===== config.mk =====
export PLATFORM = ihp-sg13g2
export DESIGN_NAME = tlp_tx_encoder_flat
export DESIGN_NICKNAME = d
export VERILOG_FILES = /design/src/rtl/tlp_tx_encoder_if.sv /design/src/rtl/tlp_tx_encoder.sv /design/src/flat_wrapper.sv
export SDC_FILE = /design/constraint.sdc
export NUM_CORES = 1
export LEC_CHECK = 0
export ABC_AREA = 0
export BUFFER_PORTS_ARGS = -buffer_cell sg13g2_buf_2
export CORE_MARGIN = 35
export CORE_UTILIZATION = 40
export DETAILED_ROUTE_END_ITERATION = 10
export PLACE_DENSITY_LB_ADDON = 0.05
export SLEW_MARGIN = 20
export SYNTH_ARGS = -nofsm -noshare
export SYNTH_HDL_FRONTEND = slang
export SYNTH_SLANG_ARGS = --single-unit

===== constraint.sdc =====
create_clock -name clk -period 6.6 [get_ports clk]
set_input_delay 0.99 -clock clk [delete_from_list [all_inputs] [get_ports clk]]
set_output_delay 0.99 -clock clk [all_outputs]
set_load 0.03 [all_outputs]

===== src/rtl/tlp_tx_encoder_if.sv =====
`default_nettype none
// +----------------------------------------------------------------------+
// | tlp_tx_encoder_if : bridge request, payload file and DW stream bundle |
// | Revision 1.0                                                          |
// +----------------------------------------------------------------------+
interface tlp_tx_encoder_if #(
  parameter int ADDR_W = 10
);
  logic              in_valid;
  logic [2:0]        fmt;
  logic [4:0]        type_;
  logic [2:0]        TC;
  logic [2:0]        ATTR;
  logic [15:0]       device_id;
  logic [15:0]       requester_id;
  logic [7:0]        tag;
  logic [11:0]       byte_count;
  logic [31:0]       lower_addr;
  logic [31:0]       upper_addr;
  logic [15:0]       dest_bdf_id;
  logic [9:0]        config_dw_number;
  logic [2:0]        completion_status;
  logic [7:0]        message_code;
  logic [31:0]       data_in;
  logic [ADDR_W-1:0] data_address;
  logic              fsm_started;
  logic              fsm_finished;
  logic [31:0]       tlp_dw;
  logic              tlp_valid;
  logic              tlp_sop;
  logic              tlp_eop;
  logic              tlp_ready;

  modport master (
    output in_valid, fmt, type_, TC, ATTR, device_id, requester_id, tag,
           byte_count, lower_addr, upper_addr, dest_bdf_id, config_dw_number,
           completion_status, message_code, data_in, tlp_ready,
    input  data_address, fsm_started, fsm_finished, tlp_dw, tlp_valid,
           tlp_sop, tlp_eop
  );

  modport slave (
    input  in_valid, fmt, type_, TC, ATTR, device_id, requester_id, tag,
           byte_count, lower_addr, upper_addr, dest_bdf_id, config_dw_number,
           completion_status, message_code, data_in, tlp_ready,
    output data_address, fsm_started, fsm_finished, tlp_dw, tlp_valid,
           tlp_sop, tlp_eop
  );
endinterface
`default_nettype wire


===== src/rtl/tlp_tx_encoder.sv =====
`default_nettype none
// +----------------------------------------------------------------------+
// | tlp_tx_encoder : serializes one TLP request into a 32-bit DW stream   |
// | Revision 1.0                                                          |
// +----------------------------------------------------------------------+
module tlp_tx_encoder #(
  parameter int MAX_PAYLOAD_DW = 3,
  parameter int ADDR_W         = 10
) (
  input  wire logic         clk,
  input  wire logic         rst,
  tlp_tx_encoder_if.slave   bus
);

  typedef enum logic [1:0] {
    S_IDLE = 2'd0,
    S_HDR  = 2'd1,
    S_DATA = 2'd2,
    S_DONE = 2'd3
  } state_t;

  state_t            state_q;
  logic              boot_q;
  logic              started_q;
  logic              finished_q;
  logic [31:0]       tlp_dw_q;
  logic              valid_q;
  logic              sop_q;
  logic              eop_q;
  logic [ADDR_W-1:0] addr_q;
  logic [1:0]        idx_q;
  logic              all_q;

  logic [2:0]  fmt_q;
  logic [4:0]  type_q;
  logic [2:0]  tc_q;
  logic [2:0]  attr_q;
  logic [15:0] dev_q;
  logic [15:0] rid_q;
  logic [7:0]  tag_q;
  logic [11:0] bc_q;
  logic [31:0] lo_q;
  logic [31:0] up_q;
  logic [15:0] bdf_q;
  logic [9:0]  cfg_q;
  logic [2:0]  cst_q;
  logic [7:0]  msg_q;

  logic [10:0] len_raw_d;
  logic [10:0] len_d;
  logic [3:0]  last_be_d;
  logic        is_cpl_d;
  logic        is_msg_d;
  logic        is_cfg_d;
  logic        hdr_last_d;
  logic        pay_last_d;
  logic        load_en_d;
  logic [31:0] hdr_dw_d;

  always_comb begin
    len_raw_d = 11'(({1'b0, bc_q} + 13'd3) >> 2);
    if (len_raw_d == 11'd0) begin
      len_d = 11'd1;
    end else if (len_raw_d > 11'(MAX_PAYLOAD_DW)) begin
      len_d = 11'(MAX_PAYLOAD_DW);
    end else begin
      len_d = len_raw_d;
    end
    last_be_d  = (len_d == 11'd1) ? 4'h0 : 4'hF;
    is_cpl_d   = (type_q == 5'b01010);
    is_msg_d   = (type_q[4:3] == 2'b10);
    is_cfg_d   = (type_q[4:1] == 4'b0010);
    hdr_last_d = (idx_q == (fmt_q[0] ? 2'd3 : 2'd2));
    pay_last_d = (addr_q == ADDR_W'(len_d - 11'd1));
    load_en_d  = !valid_q || bus.tlp_ready;
  end

  // Header DW selected by position; completion/config override the address words.
  always_comb begin
    hdr_dw_d = 32'h0;
    case (idx_q)
      2'd0: hdr_dw_d = {fmt_q, type_q, 1'b0, tc_q, 1'b0, attr_q[2], 4'b0000,
                        attr_q[1:0], 2'b00, len_d[9:0]};
      2'd1: begin
        if (is_cpl_d) begin
          hdr_dw_d = {dev_q, cst_q, 1'b0, bc_q};
        end else if (is_msg_d) begin
          hdr_dw_d = {rid_q, tag_q, msg_q};
        end else begin
          hdr_dw_d = {rid_q, tag_q, last_be_d, 4'hF};
        end
      end
      2'd2: begin
        if (is_cpl_d) begin
          hdr_dw_d = {rid_q, tag_q, 1'b0, lo_q[6:0]};
        end else if (is_cfg_d) begin
          hdr_dw_d = {bdf_q, 4'b0000, cfg_q, 2'b00};
        end else if (fmt_q[0]) begin
          hdr_dw_d = up_q;
        end else begin
          hdr_dw_d = {lo_q[31:2], 2'b00};
        end
      end
      default: hdr_dw_d = {lo_q[31:2], 2'b00};
    endcase
  end

  always_ff @(posedge clk or posedge rst) begin
    if (rst) begin
      state_q    <= S_IDLE;
      boot_q     <= 1'b1;
      started_q  <= 1'b0;
      finished_q <= 1'b0;
      tlp_dw_q   <= 32'h0;
      valid_q    <= 1'b0;
      sop_q      <= 1'b0;
      eop_q      <= 1'b0;
      addr_q     <= '0;
      idx_q      <= 2'd0;
      all_q      <= 1'b0;
      fmt_q      <= '0;
      type_q     <= '0;
      tc_q       <= '0;
      attr_q     <= '0;
      dev_q      <= '0;
      rid_q      <= '0;
      tag_q      <= '0;
      bc_q       <= '0;
      lo_q       <= '0;
      up_q       <= '0;
      bdf_q      <= '0;
      cfg_q      <= '0;
      cst_q      <= '0;
      msg_q      <= '0;
    end else begin
      started_q  <= 1'b0;
      // boot_q turns the first post-reset cycle into the announce pulse
      finished_q <= boot_q;
      boot_q     <= 1'b0;
      case (state_q)
        S_IDLE: begin
          if (bus.in_valid) begin
            fmt_q     <= bus.fmt;
            type_q    <= bus.type_;
            tc_q      <= bus.TC;
            attr_q    <= bus.ATTR;
            dev_q     <= bus.device_id;
            rid_q     <= bus.requester_id;
            tag_q     <= bus.tag;
            bc_q      <= bus.byte_count;
            lo_q      <= bus.lower_addr;
            up_q      <= bus.upper_addr;
            bdf_q     <= bus.dest_bdf_id;
            cfg_q     <= bus.config_dw_number;
            cst_q     <= bus.completion_status;
            msg_q     <= bus.message_code;
            idx_q     <= 2'd0;
            all_q     <= 1'b0;
            addr_q    <= '0;
            started_q <= 1'b1;
            state_q   <= S_HDR;
          end
        end
        S_HDR, S_DATA: begin
          if (valid_q && bus.tlp_ready && eop_q) begin
            valid_q    <= 1'b0;
            sop_q      <= 1'b0;
            eop_q      <= 1'b0;
            addr_q     <= '0;
            all_q      <= 1'b0;
            finished_q <= 1'b1;
            state_q    <= S_DONE;
          end else if (load_en_d && !all_q) begin
            valid_q <= 1'b1;
            if (state_q == S_HDR) begin
              tlp_dw_q <= hdr_dw_d;
              sop_q    <= (idx_q == 2'd0);
              eop_q    <= hdr_last_d && !fmt_q[1];
              if (hdr_last_d) begin
                idx_q <= 2'd0;
                if (fmt_q[1]) begin
                  state_q <= S_DATA;
                end else begin
                  all_q <= 1'b1;
                end
              end else begin
                idx_q <= idx_q + 2'd1;
              end
            end else begin
              // Address is held on the last payload DW until the TLP completes
              tlp_dw_q <= bus.data_in;
              sop_q    <= 1'b0;
              eop_q    <= pay_last_d;
              if (pay_last_d) begin
                all_q <= 1'b1;
              end else begin
                addr_q <= addr_q + 1'b1;
              end
            end
          end
        end
        S_DONE: state_q <= S_IDLE;
        default: state_q <= S_IDLE;
      endcase
    end
  end

  assign bus.data_address = addr_q;
  assign bus.fsm_started  = started_q;
  assign bus.fsm_finished = finished_q;
  assign bus.tlp_dw       = tlp_dw_q;
  assign bus.tlp_valid    = valid_q;
  assign bus.tlp_sop      = sop_q;
  assign bus.tlp_eop      = eop_q;

endmodule
`default_nettype wire


===== src/flat_wrapper.sv =====
// flat-port wrapper written by rule: the top's interface ports become plain ports
module tlp_tx_encoder_flat 
#(
  parameter int MAX_PAYLOAD_DW = 3,
  parameter int ADDR_W         = 10
)
  (clk, rst, bus_in_valid, bus_fmt, bus_type_, bus_TC, bus_ATTR, bus_device_id, bus_requester_id, bus_tag, bus_byte_count, bus_lower_addr, bus_upper_addr, bus_dest_bdf_id, bus_config_dw_number, bus_completion_status, bus_message_code, bus_data_in, bus_tlp_ready, bus_data_address, bus_fsm_started, bus_fsm_finished, bus_tlp_dw, bus_tlp_valid, bus_tlp_sop, bus_tlp_eop);
  tlp_tx_encoder_if #(.ADDR_W(ADDR_W)) bus_i ();
  input  wire logic clk;
  input  wire logic rst;
  input wire logic [$bits(bus_i.in_valid)-1:0] bus_in_valid;
  input wire logic [$bits(bus_i.fmt)-1:0] bus_fmt;
  input wire logic [$bits(bus_i.type_)-1:0] bus_type_;
  input wire logic [$bits(bus_i.TC)-1:0] bus_TC;
  input wire logic [$bits(bus_i.ATTR)-1:0] bus_ATTR;
  input wire logic [$bits(bus_i.device_id)-1:0] bus_device_id;
  input wire logic [$bits(bus_i.requester_id)-1:0] bus_requester_id;
  input wire logic [$bits(bus_i.tag)-1:0] bus_tag;
  input wire logic [$bits(bus_i.byte_count)-1:0] bus_byte_count;
  input wire logic [$bits(bus_i.lower_addr)-1:0] bus_lower_addr;
  input wire logic [$bits(bus_i.upper_addr)-1:0] bus_upper_addr;
  input wire logic [$bits(bus_i.dest_bdf_id)-1:0] bus_dest_bdf_id;
  input wire logic [$bits(bus_i.config_dw_number)-1:0] bus_config_dw_number;
  input wire logic [$bits(bus_i.completion_status)-1:0] bus_completion_status;
  input wire logic [$bits(bus_i.message_code)-1:0] bus_message_code;
  input wire logic [$bits(bus_i.data_in)-1:0] bus_data_in;
  input wire logic [$bits(bus_i.tlp_ready)-1:0] bus_tlp_ready;
  output wire logic [$bits(bus_i.data_address)-1:0] bus_data_address;
  output wire logic [$bits(bus_i.fsm_started)-1:0] bus_fsm_started;
  output wire logic [$bits(bus_i.fsm_finished)-1:0] bus_fsm_finished;
  output wire logic [$bits(bus_i.tlp_dw)-1:0] bus_tlp_dw;
  output wire logic [$bits(bus_i.tlp_valid)-1:0] bus_tlp_valid;
  output wire logic [$bits(bus_i.tlp_sop)-1:0] bus_tlp_sop;
  output wire logic [$bits(bus_i.tlp_eop)-1:0] bus_tlp_eop;
  assign bus_i.in_valid = bus_in_valid;
  assign bus_i.fmt = bus_fmt;
  assign bus_i.type_ = bus_type_;
  assign bus_i.TC = bus_TC;
  assign bus_i.ATTR = bus_ATTR;
  assign bus_i.device_id = bus_device_id;
  assign bus_i.requester_id = bus_requester_id;
  assign bus_i.tag = bus_tag;
  assign bus_i.byte_count = bus_byte_count;
  assign bus_i.lower_addr = bus_lower_addr;
  assign bus_i.upper_addr = bus_upper_addr;
  assign bus_i.dest_bdf_id = bus_dest_bdf_id;
  assign bus_i.config_dw_number = bus_config_dw_number;
  assign bus_i.completion_status = bus_completion_status;
  assign bus_i.message_code = bus_message_code;
  assign bus_i.data_in = bus_data_in;
  assign bus_i.tlp_ready = bus_tlp_ready;
  assign bus_data_address = bus_i.data_address;
  assign bus_fsm_started = bus_i.fsm_started;
  assign bus_fsm_finished = bus_i.fsm_finished;
  assign bus_tlp_dw = bus_i.tlp_dw;
  assign bus_tlp_valid = bus_i.tlp_valid;
  assign bus_tlp_sop = bus_i.tlp_sop;
  assign bus_tlp_eop = bus_i.tlp_eop;
  tlp_tx_encoder #(.MAX_PAYLOAD_DW(MAX_PAYLOAD_DW), .ADDR_W(ADDR_W)) u_core (.clk(clk), .rst(rst), .bus(bus_i));
endmodule

===== ihp-sg13g2_excerpts/config.mk =====
# Some lines of ihp-sg13g2/config.mk
# A value set with ?= is a default, which the design's own settings replace.
export DONT_USE_CELLS += \
sg13g2_lgcp_1 \
sg13g2_sighold \
sg13g2_slgcp_1 \
sg13g2_dfrbp_2
export CORE_MARGIN ?= 17.5
export PLACE_DENSITY ?= 0.65
export MIN_ROUTING_LAYER    ?= Metal2
export MAX_ROUTING_LAYER    ?= Metal5

===== ihp-sg13g2_excerpts/tech.lef =====
# Some lines of ihp-sg13g2/lef/sg13g2_tech.lef
LAYER Metal2
  TYPE ROUTING ;
  DIRECTION VERTICAL ;
  PITCH 0.48 ;
  WIDTH 0.20 ;
END Metal2
LAYER Metal3
  TYPE ROUTING ;
  DIRECTION HORIZONTAL ;
  PITCH 0.42 ;
  WIDTH 0.20 ;
END Metal3
LAYER Metal4
  TYPE ROUTING ;
  DIRECTION VERTICAL ;
  PITCH 0.48 ;
  WIDTH 0.20 ;
END Metal4
LAYER Metal5
  TYPE ROUTING ;
  DIRECTION HORIZONTAL ;
  PITCH 0.42 ;
  WIDTH 0.20 ;
END Metal5
# Some lines of ihp-sg13g2/lef/sg13g2_stdcell.lef
SITE CoreSite
  CLASS CORE ;
  SIZE 0.48 BY 3.78 ;
END CoreSite

===== ihp-sg13g2_excerpts/setRC.tcl =====
# Some lines of ihp-sg13g2/setRC.tcl
# Resistance in kohm and capacitance in pF, per um of wire. Final timing uses extracted values instead.
set_layer_rc -layer Metal2 -resistance 2.53519E-03 -capacitance 1.69121E-04
set_layer_rc -layer Metal3 -resistance 1.54329E-03 -capacitance 1.82832E-04
set_layer_rc -layer Metal4 -resistance 6.31424E-04 -capacitance 1.66454E-04
set_layer_rc -layer Metal5 -resistance 6.84051E-04 -capacitance 8.57431E-05
set_wire_rc -signal -resistance 2.07259E-03 -capacitance 1.73072E-04
set_wire_rc -clock -resistance 2.48603E-03 -capacitance 1.44812E-04

===== ihp-sg13g2_excerpts/cells.lib =====
/* Excerpt of the cell library that the flow read, with its values unchanged. Cells: for some kinds
   of gate, the type with the most total area after synthesis (run 1). It also covers part of the
   worst setup path after synthesis (run 1). Delay tables are given for some arcs of that path. Of
   an arc's conditions, only those that set its delay on the path are kept. The other tables are
   samples, cut to their first index points. Everything else is left out. */
/* ihp-sg13g2/lib/sg13g2_stdcell_typ_1p20V_25C.lib */
library (sg13g2_stdcell_typ_1p20V_25C) {
  delay_model : table_lookup;
  capacitive_load_unit (1,pf);
  leakage_power_unit : "1pW";
  time_unit : "1ns";
  voltage_unit : "1V";
  input_threshold_pct_fall : 50;
  input_threshold_pct_rise : 50;
  nom_temperature : 25;
  nom_voltage : 1.2;
  output_threshold_pct_fall : 50;
  output_threshold_pct_rise : 50;
  slew_lower_threshold_pct_fall : 20;
  slew_lower_threshold_pct_rise : 20;
  slew_upper_threshold_pct_fall : 80;
  slew_upper_threshold_pct_rise : 80;
  operating_conditions (sg13g2_stdcell_typ_1p20V_25C) {
    process : 1;
    temperature : 25;
    voltage : 1.2;
  }
  lu_table_template (TIMING_DELAY_7x7ds1) {
    variable_1 : input_net_transition;
    variable_2 : total_output_net_capacitance;
  }
  power_lut_template (passive_POWER_7x1ds1) {
    variable_1 : input_transition_time;
  }
  cell (sg13g2_a22oi_1) {
    area : 10.8486;
    pin (Y) {
      direction : "output";
      function : "!((A1*A2)+(B1*B2))";
      timing () {
        related_pin : "A1";
        timing_sense : negative_unate;
        timing_type : combinational;
        when : "(A2 * B1)";
        cell_fall (TIMING_DELAY_7x7ds1) {
          index_1 ("0.0186, 0.0966, 0.174, 0.3294, 0.6408, 1.263, 2.5074");
          index_2 ("0.001, 0.0234, 0.039, 0.0648, 0.108, 0.18, 0.3");
          values ( \
            "0.0444888, 0.13967, 0.203851, 0.309468, 0.486088, 0.779738, 1.26916", \
            "0.0760862, 0.181709, 0.246306, 0.351995, 0.528418, 0.822452, 1.31172", \
            "0.0964667, 0.219119, 0.286968, 0.394017, 0.570446, 0.864198, 1.35382", \
            "0.125164, 0.278817, 0.357611, 0.473245, 0.653671, 0.947439, 1.43627", \
            "0.165257, 0.368365, 0.467166, 0.605635, 0.80794, 1.11461, 1.60538", \
            "0.218782, 0.495993, 0.626001, 0.805434, 1.05386, 1.40935, 1.93562", \
            "0.289321, 0.667657, 0.847273, 1.08691, 1.41549, 1.86299, 2.49097" \
          );
        }
      }
    }
    pin (A1) {
      direction : "input";
      capacitance : 0.00310361;
      rise_capacitance : 0.00308057;
      fall_capacitance : 0.00312665;
    }
    pin (A2) {
      direction : "input";
      capacitance : 0.00309569;
      rise_capacitance : 0.00314706;
      fall_capacitance : 0.00304433;
    }
    pin (B1) {
      direction : "input";
      capacitance : 0.00303787;
      rise_capacitance : 0.00317505;
      fall_capacitance : 0.0029007;
    }
    pin (B2) {
      direction : "input";
      capacitance : 0.00301539;
      rise_capacitance : 0.00307879;
      fall_capacitance : 0.002952;
    }
  }
  cell (sg13g2_buf_8) {
    area : 23.5872;
    pin (X) {
      direction : "output";
      function : "A";
      timing () {
        related_pin : "A";
        timing_sense : positive_unate;
        timing_type : combinational;
        cell_fall (TIMING_DELAY_7x7ds1) {
          index_1 ("0.0186, 0.0966, 0.174, 0.3294, 0.6408, 1.263, 2.5074");
          index_2 ("0.001, 0.1872, 0.312, 0.5184, 0.864, 1.44, 2.4");
          values ( \
            "0.0630408, 0.128584, 0.164302, 0.222447, 0.319423, 0.480942, 0.749679", \
            "0.100198, 0.166951, 0.202729, 0.260967, 0.357986, 0.519298, 0.787991", \
            "0.124937, 0.193854, 0.229647, 0.287936, 0.384826, 0.546217, 0.814808", \
            "0.160674, 0.234479, 0.270332, 0.328381, 0.425315, 0.58644, 0.855168", \
            "0.209615, 0.292884, 0.329405, 0.386781, 0.483137, 0.643491, 0.912004", \
            "0.270826, 0.368124, 0.405768, 0.465241, 0.5607, 0.720198, 0.98756", \
            "0.347584, 0.465706, 0.509064, 0.569767, 0.666411, 0.82741, 1.09411" \
          );
        }
      }
    }
    pin (A) {
      direction : "input";
      capacitance : 0.00856578;
      rise_capacitance : 0.00870885;
      fall_capacitance : 0.00842272;
    }
  }
  cell (sg13g2_dfrbpq_1) {
    area : 48.9888;
    cell_leakage_power : 510.516;
    pin (Q) {
      direction : "output";
      function : "IQ";
    }
    pin (CLK) {
      direction : "input";
      capacitance : 0.00276968;
      rise_capacitance : 0.00296935;
      fall_capacitance : 0.00253673;
      internal_power () {
        rise_power (passive_POWER_7x1ds1) {
          index_1 ("0.0186, 0.0966, 0.174");
          values ( \
            "0.0110468, 0.0106605, 0.0106869" \
          );
        }
      }
    }
    pin (D) {
      direction : "input";
      capacitance : 0.00141962;
      rise_capacitance : 0.00140953;
      fall_capacitance : 0.00142972;
    }
    pin (RESET_B) {
      direction : "input";
      capacitance : 0.00508666;
      rise_capacitance : 0.00509659;
      fall_capacitance : 0.00507838;
    }
    ff (IQ,IQN) {
      clear : "RESET_B'";
      clocked_on : "CLK";
      next_state : "D";
    }
  }
  cell (sg13g2_mux2_1) {
    area : 18.144;
    cell_leakage_power : 246.339;
    pin (X) {
      direction : "output";
      function : "(!S*A0)+(S*A1)";
    }
    pin (A0) {
      direction : "input";
      capacitance : 0.00278055;
      rise_capacitance : 0.00282301;
      fall_capacitance : 0.00273808;
    }
    pin (A1) {
      direction : "input";
      capacitance : 0.00288461;
      rise_capacitance : 0.0029269;
      fall_capacitance : 0.00284232;
    }
    pin (S) {
      direction : "input";
      capacitance : 0.00505031;
      rise_capacitance : 0.00509659;
      fall_capacitance : 0.00500403;
    }
  }
  cell (sg13g2_nand2_2) {
    area : 10.8864;
    pin (Y) {
      direction : "output";
      function : "!(A*B)";
      timing () {
        related_pin : "B";
        timing_sense : negative_unate;
        timing_type : combinational;
        cell_fall (TIMING_DELAY_7x7ds1) {
          index_1 ("0.0186, 0.0966, 0.174, 0.3294, 0.6408, 1.263, 2.5074");
          index_2 ("0.001, 0.0468, 0.078, 0.1296, 0.216, 0.36, 0.6");
          values ( \
            "0.0335398, 0.133185, 0.199677, 0.309473, 0.493418, 0.799786, 1.31017", \
            "0.0573555, 0.170153, 0.237361, 0.347459, 0.53152, 0.838136, 1.34871", \
            "0.0707263, 0.201703, 0.271956, 0.383336, 0.567648, 0.874229, 1.38559", \
            "0.0874377, 0.253501, 0.332187, 0.450887, 0.638709, 0.946017, 1.45676", \
            "0.109149, 0.33448, 0.431088, 0.567201, 0.771483, 1.08904, 1.60204", \
            "0.141235, 0.454795, 0.580609, 0.752435, 0.993675, 1.34648, 1.8855", \
            "0.190172, 0.620193, 0.797667, 1.02807, 1.33693, 1.76615, 2.37824" \
          );
        }
      }
    }
    pin (A) {
      direction : "input";
      capacitance : 0.00559162;
      rise_capacitance : 0.00568422;
      fall_capacitance : 0.00549903;
    }
    pin (B) {
      direction : "input";
      capacitance : 0.00571313;
      rise_capacitance : 0.00595231;
      fall_capacitance : 0.00547395;
    }
  }
  cell (sg13g2_o21ai_1) {
    area : 9.072;
    cell_leakage_power : 126.64;
    pin (Y) {
      direction : "output";
      function : "!((A1+A2)*B1)";
    }
    pin (A1) {
      direction : "input";
      capacitance : 0.00337155;
      rise_capacitance : 0.00346418;
      fall_capacitance : 0.00327892;
    }
    pin (A2) {
      direction : "input";
      capacitance : 0.0033406;
      rise_capacitance : 0.00352754;
      fall_capacitance : 0.00315366;
    }
    pin (B1) {
      direction : "input";
      capacitance : 0.00320963;
      rise_capacitance : 0.00329962;
      fall_capacitance : 0.00311964;
    }
  }
}

======== Word-level counts from Yosys, hierarchy flattened ========
Index checks and enable logic that the tools add are counted.
word-level totals
  flip-flop bits (word level) ............. 220
  input port bits ......................... 203
  output and inout port bits .............. 47
operators by class
  add/sub/neg operators ................... 4
  magnitude comparators ................... 1
  eq/ne operators ......................... 24
  multiplexer cells ....................... 50
  bitwise gates (word level) .............. 1
  reduce and logical (&&, ||, !) cells .... 21
operators with widths
  cell                   number
  $mux 32                5
  $pmux 32 s3            1
  $mux 10                5
  $mux 11                2
  $mux 2                 11
  $mux 1                 20
  $pmux 10 s2            1
  $reduce_and 5->1       3
  $add 12x2->13 const B  1
  $ne 3x1->1 const B     4
  $eq 11x1->1 const B    1
  $gt 11x2->1 const B    1
  $logic_not 11->1       1
  $add 10x1->10 const B  1
  $eq 10x10->1           1
  $sub 10x1->10 const B  1
  $eq 2x2->1 const B     4
  $mux 8                 1
  $pmux 2 s3             1
  $reduce_and 6->1       1
  $eq 5x4->1 const B     1
  $eq 2x1->1 const B     2
  $eq 4x2->1 const B     1
  $logic_and 1x1->1      4
  20 further kinds       27

======== Depth between registers and ports, before layout ========
Gate-level depths: netlist (run 1).
  depth after elaboration ................. 11
  gate-level depth with buffers ........... 10
  gate-level depth less buffers ........... 6

======== Least setup slack after synthesis (run 1) ========
No wires, ideal clock.
  path kind ............................... in2reg
  start ................................... input port bus_tlp_ready
  end ..................................... register u_core.tlp_dw_q[7] (netlist: u_core.bus.tlp_dw[7])
  setup time .............................. 0.129 ns
  data arrival time ....................... 1.763 ns
  required time ........................... 6.471 ns
  setup slack ............................. 4.708 ns
  stages .................................. 9
  cell sequence ........................... nand2b_1 -> a221oi_1 -> buf_2 -> nand2_2 -> buf_4 -> buf_8 -> a21o_1 -> a221oi_1 -> a22oi_1
between the ends
  word-level cells in the longest chain between the ends .. 4
  elaborated cells between the ends (all ways) .. 6
  those cells by class .................... 1 x bitwise; 5 x reduce/logical
RTL lines
  element                          RTL line               text
  start: declaration               flat_wrapper.sv:27     input wire logic [$bits(bus_i.tlp_ready)-1:0] bus_tlp_ready;
  $logic_and 1x1->1 (2 in series)  tlp_tx_encoder.sv:165  if (valid_q && bus.tlp_ready && eop_q) begin
  $not 1->1 (no line)              --
  $reduce_and 3->1 (no line) (*)   --
  end signal: assignment           tlp_tx_encoder.sv:176  tlp_dw_q <= hdr_dw_d;
  end signal: assignment           tlp_tx_encoder.sv:191  tlp_dw_q <= bus.data_in;
  end: declaration                 tlp_tx_encoder.sv:26   logic [31:0] tlp_dw_q;
Mark *: on every way between the ends. The rest lies on a longest branch, timed or not.
A chain may end at the register's enable or synchronous reset.

======== Use of the excerpt's cells after synthesis (run 1) ========
instances and area
  library cell      number  area of all instances (um2)
  dfrbpq_1          220     10777.5
  mux2_1            171     3102.6
  o21ai_1           78      707.6
  a22oi_1           63      683.5
  buf_8             11      259.5
  nand2_2           2       21.8
  other types (29)  342     3353.0
  all cells         887     18905.5

======== Cell delays on the worst setup path before layout (run 1) ========
No wires, ideal clock.
launch
  path kind ............................... in2reg
  input arrival ........................... 0.9900 ns
arc by arc
  library cell  pins   transitions  input slew (ns)  load (pF)  arc delay (ns)
  nand2b_1      B->Y   rise->fall   0.0000           0.0059     0.0525
  a221oi_1      B1->Y  fall->rise   0.0519           0.0027     0.1218
  buf_2         A->X   rise->rise   0.1041           0.0172     0.1212
  nand2_2       B->Y   rise->fall   0.0494           0.0036     0.0488
  buf_4         A->X   fall->fall   0.0299           0.0290     0.0873
  buf_8         A->X   fall->fall   0.0370           0.0281     0.0814
  a21o_1        B1->X  fall->fall   0.0267           0.0028     0.0986
  a221oi_1      C1->Y  fall->rise   0.0270           0.0031     0.0795
  a22oi_1       A1->Y  rise->fall   0.1092           0.0014     0.0815
end of the path
  data arrival time ....................... 1.7625 ns
  required time ........................... 6.4709 ns
  setup slack ............................. 4.7084 ns

==> results of run 1 <==
cell usage after synthesis:
library cell,n
a21oi_1,20
nor2_1,27
buf_1,21
or2_1,5
buf_8,11
nor2b_1,8
a22oi_1,63
inv_1,11
nand3b_1,4
buf_16,1
dfrbpq_1,220
nand2_1,52
a221oi_1,36
nor4_1,6
nand2b_1,41
nor2b_2,1
o21ai_1,78
and3_1,5
nor3_1,8
nor2_2,3
tiehi,1
nand4_1,2
and2_2,1
buf_2,25
nor3_2,1
buf_4,17
or3_1,1
nand2_2,2
a21o_1,18
inv_2,1
and2_1,16
nand3_1,7
and4_1,1
nand2b_2,2
mux2_1,171
through the flow:
step / hold WS [ns] / worst slack (ns)
2_1_floorplan: 0.2260 / 1.678
3_3_place_gp: 0.2324 / 3.687
3_5_place_dp: 0.2371 / 3.623
4_1_cts: 0.2441 / 3.928
5_1_grt: 0.2505 / 3.817
6_report: 0.2407 / 3.967
per-layer routing:
metal / share of wire (%) / global-route usage [%] / vias to the layer above / wire length (um)
Metal5: 0 / 0 / - / 0
Metal4: 0.97 / 0 / 0 / 496
Metal3: 48 / 13.85 / 82 / 24820
Metal2: 51 / 18.17 / 3672 / 26010
Metal1: - / - / 4019 / -
path summary, 6_finish.rpt:
check / start / slack, ns / cells past startpoint / to
max: rst / 3.97 / 9 / u_core.cst_q[2]
min: u_core.boot_q / 0.24 / 1 / u_core.bus.fsm_finished
max reg2reg: u_core.type_q[4] / 4.49 / 9 / u_core.bus.tlp_dw[31]
min reg2reg: u_core.boot_q / 0.24 / 1 / u_core.bus.fsm_finished
max in group clk: bus_tlp_ready / 4.15 / 9 / u_core.bus.tlp_dw[21]
min in group asynchronous: rst / 1.01 / 2 / u_core.bdf_q[9]
logic make-up after synthesis:
logic type | count (synthesis)
AO/OA/AOI/OAI | 215
AND/OR/NAND/NOR | 193
buffers and inverters | 87
other | 1
flip-flops | 220
multiplexers | 171
layout make-up:
cell class | instances | share of cell area, %
multi-input cells | 579 | 31.80
clock buffers | 33 | 6.195
tie cells | 1 | 0.03239
inverters | 12 | 0.2996
clock inverters | 1 | 0.04859
flip-flops and latches | 220 | 48.10
repair buffers | 355 | 13.52
sequential cells by signal, summed over array words and instances, names as in the netlist, 5 cells and up:
register	flops
u_core.cfg_q	10
u_core.bus.data_address	10
u_core.msg_q	8
u_core.lo_q	32
u_core.type_q	5
u_core.rid_q	16
u_core.up_q	32
u_core.dev_q	16
u_core.bc_q	12
u_core.bdf_q	16
u_core.bus.tlp_dw	32
u_core.tag_q	8
power by group through the flow:
stage | clock [mW] | sequential [mW] | combinational, mW
5_1_grt | 1.11 | 3.01 | 1.60
3_3_place_gp | 0 | 2.98 | 1.45
4_1_cts | 1.06 | 2.96 | 1.46
3_5_place_dp | 0 | 2.97 | 1.45
2_1_floorplan | 0 | 2.98 | 1.03
6_report | 1.06 | 2.95 | 1.45
==> run summary, run 1 <==
The flow ran to the end, and the final reports show no timing, DRC or antenna violations. Post-route minimum period: 2.633 ns. The die width is 287.4 um, and the count of different cell masters after synthesis is 35. The internal portion of the total power is 4.020 mW. The library cell contributing the largest single delay on the critical path was buf_1.

The total overflow left after global routing is 0. VDD sags by at most 3.510 mV. The library cells used most frequently in the layout, excluding fill and tap cells, are buf_2, dfrbpq_1, mux2_1. The critical path in this run is classified as input port to async pin. The reported net switching power is 1.434 mW, and the total wirelength of the detailed-routed design is 51.33 mm. The congestion estimate from routability-driven global placement came to 0.5594. After the last flow step, the layout net total stands at 1405.

0 antenna diodes ended up in the layout. The core area came out at 45930 um^2. In this run, the combinational gates consume 26.5% of the power. The stage delay of the slowest cell on the critical path was 0.26 ns; the final cell area excluding filler cells was 22400 um^2. In the synthesized netlist, mux cells make up 16.41% of the area. After the flow finishes, the layout carries non-filler instances totaling 1201. STA classifies the critical path startpoint as an input port.

By area, the combinational part of the netlist is dominated by multiplexers. After synthesis the cells add up to 18910 um^2. Registers are responsible for 54.1% of the overall power.

Compound-cell area share of the yosys netlist: 12.29%. In this run the power density over the cells is 243.5 nW/um^2. The clock net in this run drives a total of 220 sinks.

The iteration count of the initial detailed-routing pass was 4; the number of fillers in the final layout was 2651. For this run, the top clock speed supported by timing is 379.8 MHz. The die is 287.4 um tall. The leakage component of the power was 1606 nW; the count of standard-cell rows was 56. The tightest min-delay check is of the flip-flop to flip-flop type.

The number of gates resized after CTS was 0. For the total negative setup slack, the log shows 0 ns. Yosys attributes the largest share of cell area to dfrbpq_1, mux2_1, o21ai_1. The maximum fanout count along the critical path came out at 8. Dividing the final minimum period by the clock period gives 39.89%.

Synthesis produced a netlist with a net count of 1090. The die covers 82610 um^2. The combined global-route utilization of all metal layers came out at 7.911%.

The count of input and output buffers was 249; the average instance area after synthesis was 21.32 um^2. Per report_power, the clock group accounts for 19.3% of the total. For this run, the share of the core covered by cells in the final layout is 48.78%. Across the run, the number of max-cap violations was 0. Library cell used as clock root buffer: buf_8. The most common cell type on the critical path was buf_1.

The xor/xnor share of the synthesized area was 0%; the clock-pin transition on the worst setup and hold timing paths was 0.03 ns. The number of placed instances, taps included, is 1167. For this floorplan the total number of well-tap instances is 0.

The commonest non-fill, non-tap cell in the layout was buf_2. The synthesis-stage register bit count is 220. Across the whole layout, storage elements account for 10780 um^2.

The tools report the total count of max-transition violations in the final report as 0. Buffers inserted to repair hold after CTS numbered 0. The switching part of the total power is 26.28%. The tools report the final worst clock skew as 0.01179 ns. The clock passes through at most 3 buffers. For the number of global-route vias before repair, the log shows 8579. The number of setup buffers added after CTS is 0. The critical path contains buffers and inverters numbering 9 combined. For this design the top-level I/O count stands at 250. The initial standard-cell utilization of the core is 41.17%, and the ratio of routed vias to standard cells is 6.472.

The detailed router placed 7773 vias in this run. The synthesized netlist cell count was 887. For this run, the register share of the synthesized area comes to 57.01%. The worst-margin pin slew was 0.5411 ns; the simple logic cell fraction of the synthesized area was 8.973%. For the wire length of the first global-routing pass, the log shows 71.43 mm.

Traced cell by cell, the critical path runs through buf_2, inv_1, buf_1, buf_1, buf_1, buf_1, buf_1, buf_1, buf_1. Entering global routing, the biggest net connects 9 pins. Power comes to 5.456 mW. Worst slew slack as a fraction of its limit: 78.42%. Dividing the detail-routed wire length by the instance count gives 42.74 um. Among cell families on the critical path, the largest total delay comes from buffers and inverters. The initial antenna violation count was 0.

TritonCTS built the clock tree. Setup repair after global routing left no endpoint under its margin. The final-report hold violation count is 0, and the area of the multi-input gates is 7125 um^2. The tools report the detailed-route DRC error count as 0. Max-fanout violation count: 0. The detailed placer's ending HPWL was 41.95 mm; the post-synthesis to final-layout area growth was 18.49%. TritonCTS created 33 clock buffers. The number of H-tree levels was 2; the number of setup violations in the final report was 0. The data arrival time of the critical path was 2.76 ns; the remaining antenna violation count after routing was 0. The area share of the leading cell type in the synthesized netlist works out to 57.01%. The number of DRC violations after detailed-routing iteration 0 is 321, and the fraction of layout instances using a drive strength above 1 is 24.48%. The critical path data required time came out at 6.73 ns.

The number of warnings issued by yosys came out at 1. The most area-hungry cell type in the Yosys netlist was dfrbpq_1. In this run the cell area measured after placement is 21010 um^2.

The sort of element at the end of the critical path is an async pin. Clock insertion delay at the later pin of the skew report: 0.31 ns.
Power figures use the tool's default switching activity.
==> inputs of run 2 (changes only) <==
Settings changed: ABC_AREA 0 to 1.
Clock period 6.6 ns to 2.7 ns, I/O delays scaled along.
==> run summary, run 2 <==
The run finished with clean final reports. The final worst-path cycle share was 75.71%; the post-route minimum period was 2.044 ns. After clock tree synthesis, the clock-pin slew on the worst setup and hold paths is 0.03 ns. At the worst endpoint, the arrival time is 2.23 ns. The power per cell area came out at 576.5 nW/um^2. Leaving out fill and tap cells, the most frequent cell in the layout is buf_2. The tools report the number of buffers created by CTS as 33. The worst setup path is captured at a flip-flop. For the post-route core utilization, the log shows 49.53%. For the total count of max-transition violations in the final report, the log shows 0.

The tools report the library cell used as clock root buffer as buf_8. From left edge to right edge, the die measures 291.4 um. Number of warnings issued by yosys: 1. Startpoint kind of the worst setup timing path: a flip-flop. For the worst setup path, the data required time is 2.89 ns. Combinational logic is responsible for 29.1% of the overall power. The critical path buffer and inverter count is 3. The run gives 0.7059 ns as the worst setup timing slack at the placement stage. The first detailed-routing pass took 4 iterations. In this run the static leakage power is 1638 nW. For the pin with the worst max-slew slack, the measured transition is 0.4649 ns. In the post-route analysis, the smallest setup slack over all paths is 0.6557 ns. Following the worst setup path forward leads to its endpoint at u_core.bus.tlp_dw[22]. In the layout the commonest cells are buf_2, nand2_1, dfrbpq_1. The count of nets left with antenna violations once routing finished came out at 0. The synthesized design contains 220 register bits. The number of setup violations in the final report is 0. From synthesis to final layout, the design area changed by 20.42%. Length of routed wiring on Metal2: 27.69 mm. For this configuration, the core starts out at a cell density of 41.13%. The stage delay of the slowest cell on the critical path works out to 0.44 ns. The count of input and output buffers is 249. The number of cells in the design after placement is 1466, and the ratio of routed vias to standard cells is 5.853. Routed via count: 8780. The tools report the pin count of the biggest net entering global routing as 9.

The core region is 47680 um^2. Setup repair after global routing left no endpoint under its margin. The logs give 9.792 mW for the internal power and 75.03 mm for the wire length of the first global-routing pass.

The library cell contributing the largest single delay on the critical path is o21ai_1. VDD sags by at most 8.984 mV. The tools report the total of cells resized after clock tree synthesis as 0.

Counting cells, the worst reg-to-reg path comes to 10. Final-report hold violation count: 0. Gate family responsible for the most delay along the worst path: simple AND/OR/NAND/NOR gates. The run gives 1704 as the net count reported at finish. Well tap count: 0.

By area the synthesized netlist is led by dfrbpq_1, mux2_1, nand2_1. The tools report the sequential group share of total power as 52.0%. The fmax is 489.2 MHz, and the detailed placer's ending HPWL is 43.85 mm. Number of maximum-capacitance violations: 0. The number of diodes is 0. In the detailed route, the total length drawn on Metal3 is 24.22 mm. The critical path crosses 10 cells after its start point.

For the sequential-to-total area share from yosys stat, the log shows 54.95%. In this run the count of I/O pins placed on the die edge is 250. The synthesized design devotes to its leading area cell type 54.95% of total area. For this run, the total global-route usage over all layers was measured as 7.878%.

The critical path goes through inv_1, nor3_1, nand2_2, o21ai_1, buf_1, buf_1, nand2_1, nand4_1, nand3_1, nand2_1. The max-fanout violation count is 0. The clock passes through at most 3 buffers. The logs give 0 for the count of hold-fix buffers inserted at cts and 52.27 mm for the total wirelength of the detailed-routed design. The min-delay analysis places its worst path in the category flip-flop to flip-flop. Measured along the y axis, the die boundary spans 291.4 um. Global routing finished with a remaining overflow of 0.

Cells with a size suffix above 1 make up 21.47% of the layout. After synthesis, the most frequently instantiated cells are nand2_1, dfrbpq_1, mux2_1, nor2_1, inv_1. For this design the total switching power over the nets is 3.822 mW. The final worst clock skew is 0.01120 ns, and the total standard cell area after synthesis is 19610 um^2.

The routability congestion estimate was 0.5425; the switching part of the total power was 28.07%. The register-to-register path setup slack is 0.66 ns, and the number of global-route vias before repair is 9596. Number of H-tree levels: 2. Of all nets on the critical path, the largest fanout is 8. The count of different cell masters after synthesis came out at 29. TritonCTS built the clock tree.

The origin of the critical flop-to-flop path is u_core.type_q[1]. Post-CTS timing repair inserted 0 buffers for setup. Detailed routing placed a total of 316 um of wire on Metal4. Initial antenna violation count: 0. The most common cell in the synthesized netlist was nand2_1. In the routed design, unresolved DRC markers number 0. The worst register-to-register path ends at u_core.bus.tlp_dw[22]. After technology mapping, the gate count stands at 1155. Clock latency on the worst-skew pair, taken at its later pin, is 0.30 ns.

Of the total power, the clock network draws 19.0%. Tracing the worst setup path back leads to its startpoint at u_core.type_q[1]. The average instance area after synthesis works out to 16.98 um^2.

The post-synthesis net count is 1358. The die covers 84930 um^2. The tools report the number of DRC violations after detailed-routing iteration 0 as 419. The tools report the worst slew slack as a fraction of its limit as 81.46%. In the final timing run, aggregate negative setup slack is 0 ns. The critical path is of the flip-flop to flip-flop type. CTS saw 220 sinks. The average routed wire per standard cell was 34.85 um.

In the synthesized netlist the dominant register cell turns out to be dfrbpq_1. The count of cells in the finished layout, fillers not included, comes to 1500. The run gives 57 as the count of standard-cell rows. The most area-hungry cell type in the Yosys netlist is dfrbpq_1.
-- run 2: cell types whose count changed after synthesis, moves of 14 or more --
cell / delta
mux2_1: -58
nand4_1: +22
nand2_2: +21
buf_2: -14
nand3_1: +49
inv_1: +78
a221oi_1: -25
a21oi_1: +60
nor2_1: +64
and2_1: -15
a22oi_1: -56
buf_1: +23
nand2_1: +170
-- run 2: layout make-up --
cell class	instances	area, um^2
clock inverters	1	10.89
multi-input cells	777	7713
flip-flops and latches	220	10780
inverters	92	515.3
fillers	2811	24060
tie cells	1	7.258
repair buffers	376	3204
clock buffers	33	1388
-- run 2: worst register-to-register path: cells and delay by family (launching register included) --
family,cells,stage delay (ns)
flip-flops,1,0.20
AO/OA/AOI/OAI,1,0.44
buffers and inverters,3,0.57
AND/OR/NAND/NOR,6,0.70
-- run 2: worst min path at each step --
| stage | cells after the start | to | start |
|---|---|---|---|
| 2_1_floorplan | 1 | u_core.bus.fsm_finished | u_core.boot_q |
| 3_3_place_gp | 1 | u_core.bus.fsm_finished | u_core.boot_q |
| 3_5_place_dp | 1 | u_core.bus.fsm_finished | u_core.boot_q |
| 4_1_cts | 3 | u_core.lo_q[18] | bus_lower_addr[18] |
| 5_1_grt | 2 | u_core.dev_q[4] | bus_device_id[4] |
| 6_report | 1 | u_core.bus.fsm_finished | u_core.boot_q |
-- run 2: power by group through the flow --
stage,clock (mW),sequential (mW),combinational [mW]
2_1_floorplan,0,7.15,2.67
3_3_place_gp,0,7.14,3.96
3_5_place_dp,0,7.13,3.99
4_1_cts,2.60,7.10,4.00
5_1_grt,2.72,7.21,4.45
6_report,2.58,7.08,3.96
-- run 2: kinds of logic after synthesis --
group / share of synthesized area, %
buf+inv: 5.681
simple gates: 19.99
compound gates: 8.806
mux: 10.45
xor+xnor: 0.07401
flops: 54.95
other cells: 0.03701
-- run 2: per-stage QoR --
step / hold WS [ns] / cell area [um^2] / power (mW)
6_report: 0.2603 / 23620 / 13.62
5_1_grt: 0.2498 / 23620 / 14.37
4_1_cts: 0.2515 / 23620 / 13.71
3_5_place_dp: 0.2600 / 22220 / 11.12
3_3_place_gp: 0.2596 / 22220 / 11.10
2_1_floorplan: 0.2280 / 19610 / 9.814
-- run 2: layer usage --
| layer | track usage [%] | part of all wire, % | vias up |
|---|---|---|---|
| Metal2 | 18.74 | 53 | 4008 |
| Metal4 | 0 | 0.60 | 4 |
| Metal5 | 0 | 0.10 | - |
| Metal1 | - | - | 4703 |
| Metal3 | 13.27 | 46 | 65 |
==> inputs of run 3 (changes only) <==
Settings changed: ABC_AREA 1 to 0.
Clock period 2.7 ns to 1.76 ns, I/O delays scaled along.
==> run summary, run 3 (synthesis results as in run 1) <==
The number of cells in the design after placement was 1204. The critical path is of the flip-flop to flip-flop type. The core area is 45930 um^2, and the count of standard-cell rows is 56.

Max-cap violations in this run came to 0. In the routed layout, each cell is associated on average with a via count of 6.471. Setup violations remaining at the end of the flow were counted as 0. The run gives 0 as the remaining antenna violation count after routing. The height of the chip is 287.4 um, and the total wirelength of the detailed-routed design is 52.29 mm.

Gates resized during post-CTS repair numbered 0. The total negative setup slack was 0 ns. The flow ran to the end, and the final reports show no timing, DRC or antenna violations. Entering global routing, the biggest net connects 9 pins. The worst min-delay path class was input port to flip-flop. The initial antenna violation count is 0, and the clock insertion delay at the later pin of the skew report is 0.31 ns. The library cell contributing the largest single delay on the critical path is and3_1. Global routing used 8.080% of the available tracks. The tree built by TritonCTS fans out to 220 sinks.

Of the cells placed in the final design, the portion with a size suffix greater than 1 is 26.90%. In this run the worst path has a maximum fanout of 8. Across the VDD grid, the largest voltage drop is 21.94 mV.

The number of buffers created by CTS is 33, and the worst slew slack as a fraction of its limit is 84.22%. Setup repair after global routing left no endpoint under its margin. In the global route stage, Metal4 resource usage came out at 0%.

The clock-pin transition on the worst setup and hold timing paths was 0.03 ns. The tools report the count of hold-fix buffers inserted at cts as 0. For the global routing usage on Metal2, the log shows 18.73%. The cell family contributing the most delay on the critical path is simple AND/OR/NAND/NOR gates. The first global-routing pass estimated 72.84 mm of wire. After global routing the overflow that remains totals 0. The placed instances occupy a cell area of 21590 um^2.

The H-tree generated during clock tree synthesis spans 2 levels. At the end of routability-driven placement, the weighted congestion stood at 0.5649. TritonCTS built the clock tree. The number of global-route vias before repair came out at 8728.

The final worst clock skew was 0.007893 ns. The net count reported at finish was 1442; the worst-margin pin slew was 0.3956 ns. The final worst-path cycle share is 90.61%. In the layout the commonest cells are buf_2, dfrbpq_1, mux2_1. The die outline area is 82610 um^2. The critical path data required time was 1.94 ns.

Once the clock tree was built, the setup fixing pass inserted 0 buffers. The worst setup path is launched from a flip-flop. Once the floorplan was initialized, standard cells occupied 41.17% of the core. The worst setup path is captured at a flip-flop. The number of diodes was 0. The signal on the critical path passes through buf_1, nor2b_2, and3_1, buf_2, nand2_1, nand3_1, a221oi_1, a22oi_1.

The detailed-route DRC error count was 0; the count of input and output buffers was 249. The clock period could shrink to 1.595 ns. The max-fanout violation count is 0, and the number of DRC violations after detailed-routing iteration 0 is 368. For this design the static power due to leakage is 1596 nW. The data arrival time of the critical path is 1.77 ns. The average routed wire per standard cell was 42.24 um. For the count of pins on the block boundary, the log shows 250.

The power per cell area is 905.7 nW/um^2. The die is 287.4 um wide. Across the placement rows, the number of tap cells is 0. The logs give 0 for the total count of max-transition violations in the final report and 43.28 mm for the detailed placer's ending HPWL. Once layout is done, the placed cells without fillers occupy 22990 um^2.

The iteration count of the initial detailed-routing pass was 4. In this design, the stage delay of the slowest critical-path cell is 0.31 ns. The routing usage on Metal3 was 14.01%; the fmax was 627.1 MHz.

Final-report hold violation count: 0. In this run the most used layer during global routing was Metal2. The critical path buffer and inverter count is 2, and the maximum clock insertion buffer count is 3. Clock tree synthesis selected as its root buffer the cell buf_8. Measured on the finished design, the core utilization comes to 50.06%. For this run, the number of standard cells in the final layout without fillers is 1238. Commonest non-fill, non-tap cell in the layout: buf_2. Relative to the synthesized area, the layout overhead comes to 21.60%.

The detailed router placed 8011 vias in this run. The worst hold margin is 0.1225 ns.
## run 3: path summary, 6_finish.rpt
path	start	endpoint	slack (ns)	depth (start not counted)
min in group asynchronous	rst	u_core.dev_q[8]	0.27	3
min	bus_byte_count[1]	u_core.bc_q[1]	0.12	3
max in group asynchronous	rst	u_core.lo_q[19]	0.97	5
max reg2reg	u_core.idx_q[1]	u_core.bus.tlp_dw[29]	0.17	8
max	u_core.idx_q[1]	u_core.bus.tlp_dw[29]	0.17	8
min reg2reg	u_core.boot_q	u_core.bus.fsm_finished	0.25	1
## run 3: per-stage QoR
step	power, mW	setup slack, ns
floorplan	14.93	0.3213
global placement	16.92	0.1881
detailed placement	16.92	0.1620
CTS	20.91	0.1554
global route	21.81	0.01167
finish	20.82	0.1653
## run 3: final cells by class
cell class	count	area (um^2)
multi-input combinational	579	7125
sequential	220	10780
clock inverter	1	10.89
clock buffer	33	1388
fill	2582	22930
tie	1	7.258
inverter	12	72.58
timing repair buffer	392	3611
## run 3: per-layer routing
metal	wire length, um	part of all wire, %	vias to the layer above
Metal4	633	1.2	2
Metal2	26500	51	3791
Metal5	7	0.013	-
Metal1	-	-	4105
Metal3	25150	48	113
## run 3: where the power goes
part | switching [mW] | total, mW | internal, mW
Sequential | 1.04 | 11.1 | 10.0
Combinational | 2.99 | 5.75 | 2.75
Clock | 1.47 | 3.99 | 2.51
Total | 5.51 | 20.8 | 15.3
## run 3: worst reg2reg max path, stage by stage, from the launching register on
cell	delay, ns
dfrbpq_1	0.27
buf_1	0.14
nor2b_2	0.19
and3_1	0.31
buf_2	0.22
nand2_1	0.11
nand3_1	0.07
a221oi_1	0.05
a22oi_1	0.11
